--- src/rtl/countdown_timer_if.sv ---
// Control/status bundle between a processor-side controller and the
// countdown_timer. The master drives the strobes and reload value; the
// timer (slave) drives the count and status flags.
interface countdown_timer_if #(
    parameter int N = 16
);
    logic         Tick;
    logic         Load;
    logic [N-1:0] Din;
    logic         Start;
    logic         Stop;
    logic         AutoReload;
    logic         Clear;
    logic [N-1:0] Q;
    logic         Busy;
    logic         Done;
    logic         Expired;

    modport master (
        output Tick, Load, Din, Start, Stop, AutoReload, Clear,
        input  Q, Busy, Done, Expired
    );

    modport slave (
        input  Tick, Load, Din, Start, Stop, AutoReload, Clear,
        output Q, Busy, Done, Expired
    );
endinterface

--- src/rtl/countdown_timer.sv ---
// Programmable down-counting interval timer. Counts prescaler ticks down
// from a reload value, reports expiry as a one-cycle Done pulse plus a
// sticky Expired flag, and can optionally auto-reload for periodic events.
module countdown_timer #(
    parameter int N = 16
) (
    input  logic              Clock,
    input  logic              Reset_n,
    countdown_timer_if.slave  ctrl
);

    typedef enum logic {
        IDLE = 1'b0,
        RUN  = 1'b1
    } state_t;

    localparam logic [N-1:0] One = N'(1);

    state_t       state_q,   state_d;
    logic [N-1:0] count_q,   count_d;
    logic [N-1:0] reload_q,  reload_d;
    logic         done_q,    done_d;
    logic         expired_q, expired_d;

    // Register file: all state and outputs, cleared asynchronously by reset.
    always_ff @(posedge Clock or negedge Reset_n) begin
        if (!Reset_n) begin
            state_q   <= IDLE;
            count_q   <= '0;
            reload_q  <= '0;
            done_q    <= 1'b0;
            expired_q <= 1'b0;
        end else begin
            state_q   <= state_d;
            count_q   <= count_d;
            reload_q  <= reload_d;
            done_q    <= done_d;
            expired_q <= expired_d;
        end
    end

    // Next-state logic. Strobe priority is Load > Stop > Start > Tick, so a
    // tick landing on any command is dropped. Clear is independent of the
    // command chain, but an expiry in the same cycle re-sets Expired.
    always_comb begin
        state_d   = state_q;
        count_d   = count_q;
        reload_d  = reload_q;
        done_d    = 1'b0;
        expired_d = ctrl.Clear ? 1'b0 : expired_q;

        if (ctrl.Load) begin
            reload_d = ctrl.Din;
            count_d  = ctrl.Din;
        end else if (ctrl.Stop) begin
            if (state_q == RUN) begin
                state_d = IDLE;
            end
        end else if (ctrl.Start) begin
            if (state_q == IDLE) begin
                if (count_q != '0) begin
                    state_d = RUN;
                end else if (reload_q != '0) begin
                    count_d = reload_q;
                    state_d = RUN;
                end else begin
                    done_d    = 1'b1;
                    expired_d = 1'b1;
                end
            end
        end else if (ctrl.Tick && (state_q == RUN)) begin
            if (count_q > One) begin
                count_d = count_q - One;
            end else if (count_q == One) begin
                done_d    = 1'b1;
                expired_d = 1'b1;
                if (ctrl.AutoReload && (reload_q != '0)) begin
                    count_d = reload_q;
                end else begin
                    count_d = '0;
                    state_d = IDLE;
                end
            end
        end
    end

    assign ctrl.Q       = count_q;
    assign ctrl.Busy    = (state_q == RUN);
    assign ctrl.Done    = done_q;
    assign ctrl.Expired = expired_q;

endmodule

--- src/flat_wrapper.sv ---
// flat-port wrapper written by rule: the top's interface ports become plain ports
module countdown_timer_flat 
#(
    parameter int N = 16
)
  (Clock, Reset_n, ctrl_Tick, ctrl_Load, ctrl_Din, ctrl_Start, ctrl_Stop, ctrl_AutoReload, ctrl_Clear, ctrl_Q, ctrl_Busy, ctrl_Done, ctrl_Expired);
  countdown_timer_if #(.N(N)) ctrl_i ();
  input  logic Clock;
  input  logic Reset_n;
  input wire logic [$bits(ctrl_i.Tick)-1:0] ctrl_Tick;
  input wire logic [$bits(ctrl_i.Load)-1:0] ctrl_Load;
  input wire logic [$bits(ctrl_i.Din)-1:0] ctrl_Din;
  input wire logic [$bits(ctrl_i.Start)-1:0] ctrl_Start;
  input wire logic [$bits(ctrl_i.Stop)-1:0] ctrl_Stop;
  input wire logic [$bits(ctrl_i.AutoReload)-1:0] ctrl_AutoReload;
  input wire logic [$bits(ctrl_i.Clear)-1:0] ctrl_Clear;
  output wire logic [$bits(ctrl_i.Q)-1:0] ctrl_Q;
  output wire logic [$bits(ctrl_i.Busy)-1:0] ctrl_Busy;
  output wire logic [$bits(ctrl_i.Done)-1:0] ctrl_Done;
  output wire logic [$bits(ctrl_i.Expired)-1:0] ctrl_Expired;
  assign ctrl_i.Tick = ctrl_Tick;
  assign ctrl_i.Load = ctrl_Load;
  assign ctrl_i.Din = ctrl_Din;
  assign ctrl_i.Start = ctrl_Start;
  assign ctrl_i.Stop = ctrl_Stop;
  assign ctrl_i.AutoReload = ctrl_AutoReload;
  assign ctrl_i.Clear = ctrl_Clear;
  assign ctrl_Q = ctrl_i.Q;
  assign ctrl_Busy = ctrl_i.Busy;
  assign ctrl_Done = ctrl_i.Done;
  assign ctrl_Expired = ctrl_i.Expired;
  countdown_timer #(.N(N)) u_core (.Clock(Clock), .Reset_n(Reset_n), .ctrl(ctrl_i));
endmodule
--- config.mk ---
export PLATFORM = asap7
export DESIGN_NAME = countdown_timer_flat
export DESIGN_NICKNAME = d
export VERILOG_FILES = /design/src/rtl/countdown_timer_if.sv /design/src/rtl/countdown_timer.sv /design/src/flat_wrapper.sv
export SDC_FILE = /design/constraint.sdc
export NUM_CORES = 1
export LEC_CHECK = 0
export BUFFER_PORTS_ARGS = -buffer_cell BUFx3_ASAP7_75t_R
export CAP_MARGIN = 40
export CORE_MARGIN = 1.2
export CORE_UTILIZATION = 52
export CORNER = WC
export DETAILED_ROUTE_END_ITERATION = 8
export PLACE_DENSITY = 0.81
export SLEW_MARGIN = 15
export SYNTH_ARGS = -nofsm -noshare
export SYNTH_HDL_FRONTEND = slang
export SYNTH_SLANG_ARGS = --single-unit
--- constraint.sdc ---
# times in ps, capacitances in fF
create_clock -name Clock -period 440 [get_ports Clock]
set_input_delay 132 -clock Clock [delete_from_list [all_inputs] [get_ports Clock]]
set_output_delay 132 -clock Clock [all_outputs]
set_load 10 [all_outputs]
After elaboration in Yosys (flattened, before gate mapping)
Index checks and enable logic that the tools add are counted.
Widths: inputs -> output; s select.
- bits in registers: 35
- bits of input ports: 24
- output and inout bits: 19
- word-level logic and storage cells: 63
- $add $sub $neg: 1
- order comparisons: 1
- equality and inequality tests: 7
- mux-type cells: 38
- bitwise operators: 1
- reduce and logical (&&, ||, !) cells: 10
- operators with widths (cell ; count):
    $mux 16 ; 10
    $reduce_bool 16->1 ; 2
    $mux 1 ; 28
    $eq 16x1->1 const B ; 1
    $gt 16x1->1 const B ; 1
    $sub 16x1->16 const B ; 1
    $ne 3x3->1 const B ; 4
    $reduce_bool 3->1 ; 3
    $reduce_and 6->1 ; 1
    $reduce_and 5->1 ; 1
    $reduce_bool 4->1 ; 1
    $ne 3x2->1 const B ; 1
    $logic_and 1x1->1 ; 2
    $ne 2x2->1 const B ; 1
    $not 1->1 ; 1

Logic depth before layout (Yosys ltp)
- depth after elaboration: 9
- gate-level depth with buffers: 8
- depth with buffers taken out: 6

Worst setup path after synthesis
OpenSTA, ideal clock, no wires.
- path kind: register -> register
- start point: register u_core.count_q[4] (netlist: u_core.ctrl.Q[4])
- end point: register u_core.count_q[13] (netlist: u_core.ctrl.Q[13])
- setup time: 40.0 ps
- arrival time: 429.2 ps
- required time: 400.0 ps
- slack: -29.2 ps
- cell stages (with the launch flop): 8
- buffers on the path: 1
- clock period less this slack: 469.2 ps
- cells stage by stage: DFFASRHQNx1 > AND4x2 > AND4x2 > NOR2x2 > BUFx6f > OR3x1 > OA211x2 > OAI22x1
- word-level cells in the longest chain between the ends: 6
- elaborated cells between the ends (all ways): 12
- those cells by class: add/sub: 1; order compare: 1; eq/ne: 2; mux: 5; reduce/logical: 3
- RTL lines (element ; RTL line ; RTL):
    start, declared ; countdown_timer.sv:20 ; logic [N-1:0] count_q, count_d;
    start signal, assigned ; countdown_timer.sv:35 ; count_q <= count_d;
    $sub 16x1->16 or $gt 16x1->1 (tied branches) ; countdown_timer.sv:73, countdown_timer.sv:72 ;
    $mux 16 ; countdown_timer.sv:72 ; if (count_q > One) begin
    $mux 16 ; countdown_timer.sv:71 ; end else if (ctrl.Tick && (state_q == RUN)) begin
    $mux 16 ; countdown_timer.sv:59 ; end else if (ctrl.Start) begin
    $mux 16 ; countdown_timer.sv:55 ; end else if (ctrl.Stop) begin
    $mux 16 ; countdown_timer.sv:52 ; if (ctrl.Load) begin
Parallel ways exist; a longest one is shown, timed or not. The select of a mux whose other input is x is not followed.
A chain may end at the register's enable or synchronous reset.

Worst setup path after layout
- start point: register u_core.count_q[7] (netlist: u_core.ctrl.Q[7])
- end point: register u_core.count_q[11] (netlist: u_core.ctrl.Q[11])
The elaborated chain is that of the path after synthesis.

==> impl_metrics.sql <==
INSERT INTO impl_metrics (metric_group, metric, value, unit) VALUES
('logic_synthesis', 'ys_async_sr_fraction', '1.00', ''),
('global_routing', 'gr-total-overflow', '0', ''),
('logic_synthesis', 'ys_dominant_reg_cell', 'DFFASRHQNx1_ASAP7_75t_R', ''),
('setup_path', 'kind_of_launch_point_of_the_worst_setup_path', 'flop', ''),
('sta', 'final-hold-violation-count', '0', ''),
('power_and_ir_drop', 'irDropWorstVdd', '1.46', 'mV'),
('cts', 'tritoncts', 'done', ''),
('finish', 'utilization', '0.691', ''),
('setup_path', 'worstSetupEndpointType', 'flop', ''),
('setup_path', 'cp_max_fo', '6', ''),
('power_and_ir_drop', 'totalPowerFinal', '0.000222', 'W'),
('routing', 'first_pass_iters', '3', ''),
('cts', 'cts_hold_repair.buffers', '0', ''),
('finish', 'mostFrequentLayoutCell', 'BUFx3_ASAP7_75t_R', ''),
('sta', 'worst_slack', '-2.32', 'ps'),
('sta', 'timing.final.max_slew_violations', '0', ''),
('floorplanning', 'placement_rows', '29', ''),
('cts', 'cts_root_buffer', 'BUFx2_ASAP7_75t_R', ''),
('sta', 'slew_headroom', '0.495', ''),
('placed_design', 'portBuffers', '42', ''),
('finish', 'antenna_diodes', '0', ''),
('finish', 'finish.net_count', '383', ''),
('sta', 'timing.clock.skew', '9.14', 'ps'),
('job', 'number_of_violations_of_the_max_capacitance_limit', '0', ''),
('logic_synthesis', 'post-synth-top-area-fraction', '0.395', ''),
('logic_synthesis', 'compound_cell_area_share_of_the_yosys_netlist', '0.255', ''),
('setup_path', 'data_arrival_time_at_the_worst_slack_endpoint', '513', 'ps'),
('logic_synthesis', 'synth_comb_area_leader', 'compound AO/OA/AOI/OAI gates', ''),
('floorplanning', 'die_area', '109', 'um^2'),
('logic_synthesis', 'biggest_area_consumer_among_synthesized_cells', 'DFFASRHQNx1_ASAP7_75t_R', ''),
('logic_synthesis', 'synth-seq-area-share', '0.395', ''),
('finish', 'layout-area-overhead-vs-synth', '28.6', '%'),
('setup_path', 'timing.critical_path.required', '511', 'ps'),
('sta', 'report.final.setup_viol', '1', ''),
('run_status', 'failed_checks', 'negative setup slack', ''),
('finish', 'final_layout_size_suffix_gt1_frac', '0.478', ''),
('sta', 'fmax', '2260', 'MHz'),
('sta', 'rsz0062_at_grt', 'true', ''),
('logic_synthesis', 'yosys.area_share.simple', '0.219', ''),
('routing', 'post_drt_wl_per_cell', '1.80', 'um'),
('routing', 'totalWireLength', '753', 'um'),
('cts', 'path_clk_slew', '52', 'ps'),
('sta', 'tns', '-2.32', 'ps'),
('routing', 'vias_per_cell', '6.72', ''),
('logic_synthesis', 'yosysWarningCount', '1', ''),
('cts', 'numCtsBuffers', '5', ''),
('floorplanning', 'die_height', '10.4', 'um'),
('sta', 'fin_worst_hold_slack', '63.5', 'ps'),
('setup_path', 'worstSetupPathType', 'reg -> reg', ''),
('setup_path', 'timing.critical_path.slowest_stage_cell', 'DFFASRHQNx1_ASAP7_75t_R', ''),
('cts', 'clock_sinks', '35', ''),
('floorplanning', 'io_pins', '43', ''),
('logic_synthesis', 'synth_area_leaders', 'DFFASRHQNx1_ASAP7_75t_R 39%, AO21x1_ASAP7_75t_R 5.5%, OA21x2_ASAP7_75t_R 5.2%', ''),
('setup_path', 'critical-path-top-delay-family', 'compound AO/OA/AOI/OAI gates', ''),
('sta', 'timing.final.crit_period', '442', 'ps'),
('sta', 'fin_crit_sh', '1.01', ''),
('cts', 'insertion_delay', '79', 'ps'),
('logic_synthesis', 'post_synth_num_cell_types', '34', ''),
('logic_synthesis', 'post_synth_inst_count', '249', ''),
('power_and_ir_drop', 'power_density', '5150', 'mW/mm^2'),
('floorplanning', 'initial_core_util', '0.537', ''),
('cts', 'cts.path.max_buffers', '2', ''),
('run_status', 'run_status', 'complete, but fails checks', ''),
('routing', 'routed-via-count', '2811', ''),
('logic_synthesis', 'synth_xor_xnor_area_share', '0.0286', ''),
('placed_design', 'gp_routability_congestion', '0.573', ''),
('setup_path', 'delay_of_the_slowest_critical_path_stage', '97', 'ps'),
('placed_design', 'dpl.cell_count', '400', ''),
('global_routing', 'gr-usage-all-layers', '0.0843', ''),
('global_routing', 'grt_max_degree', '36', ''),
('logic_synthesis', 'ys_ff_latch', '35', '');
-- timing repair --
action	4_1_cts	5_1_grt
resized for setup	9	11
setup endpoints to repair	15	21
setup buffers	3	6
gates cloned	0	1
pin swaps	2	7
-- where the power goes --
group | switching (W) | internal, W | leakage (nW)
clock network | 0.0000235 | 0.0000199 | 10.8
logic | 0.0000583 | 0.0000449 | 347
registers | 0.00000507 | 0.0000703 | 84.1
total | 0.0000868 | 0.000135 | 442
-- cells by family (layout without fill, tap and decap cells) --
family	Yosys count	count (layout)
AOI/OAI and AO/OA	75	76
xor gates and xnor gates	6	6
buffers and inverters	53	129
DFF	35	35
other	1	35
and+or+nand+nor	79	79
-- registers in the layout, summed over array words and instances (netlist names) --
signal / cells
u_core.ctrl.Q: 16
u_core.reload_q: 16
u_core.ctrl.Busy: 1
u_core.ctrl.Done: 1
u_core.ctrl.Expired: 1
-- worst paths after layout --
kind                                                    to                          start  depth (start not counted)  slack, ps
hold reg to reg              u_core.ctrl.Expired$_DFF_PN0_  u_core.ctrl.Expired$_DFF_PN0_                          2        103
hold / removal                u_core.ctrl.Q[7]$_DFFE_PN0P_                        Reset_n                          1         63
max in group asynchronous   u_core.reload_q[1]$_DFFE_PN0P_                        Reset_n                          1        323
setup reg to reg             u_core.ctrl.Q[11]$_DFFE_PN0P_   u_core.ctrl.Q[7]$_DFFE_PN0P_                          7         -2
setup / recovery             u_core.ctrl.Q[11]$_DFFE_PN0P_   u_core.ctrl.Q[7]$_DFFE_PN0P_                          7         -2
min in group Clock         u_core.reload_q[15]$_DFFE_PN0P_                   ctrl_Din[15]                          2         75
-- metrics by stage --
step           cell area (um^2)  setup slack, ps
2_1_floorplan              35.2            -26.3
3_3_place_gp               41.2            -2.36
3_5_place_dp               41.2            -11.8
4_1_cts                    42.4             1.52
5_1_grt                    43.2            -9.97
6_report                   43.2            -2.32
-- area by class of cell --
cell class	instances	area, um^2
Tap cell	58	1.69
Multi-Input combinational cell	161	17.1
Inverter	34	1.49
Timing Repair Buffer	87	7.45
Clock buffer	8	0.714
Fill cell	341	19.3
Sequential cell	35	13.3
Tie cell	35	1.53
-- synthesized netlist by cell type, types with 8 or more instances --
master,count
OA211x2_ASAP7_75t_R,8
OA21x2_ASAP7_75t_R,17
OR2x2_ASAP7_75t_R,11
AO221x1_ASAP7_75t_R,9
AND4x1_ASAP7_75t_R,8
AND2x2_ASAP7_75t_R,15
DFFASRHQNx1_ASAP7_75t_R,35
NOR2x1_ASAP7_75t_R,13
AO21x1_ASAP7_75t_R,21
INVx1_ASAP7_75t_R,34
BUFx3_ASAP7_75t_R,9
NAND2x1_ASAP7_75t_R,14
-- layer usage --
metal / routed length (um) / part of all wire / up-vias / GRT usage
M7: 0 / 0 / - / 0
M6: 0 / 0 / 0 / 0
M5: 28 / 0.037 / 0 / 0.0240
M4: 103 / 0.14 / 30 / 0.0250
M3: 354 / 0.47 / 256 / 0.165
M2: 267 / 0.35 / 1482 / 0.197
M1: - / - / 1043 / -
(Power assumes the default switching activity.)
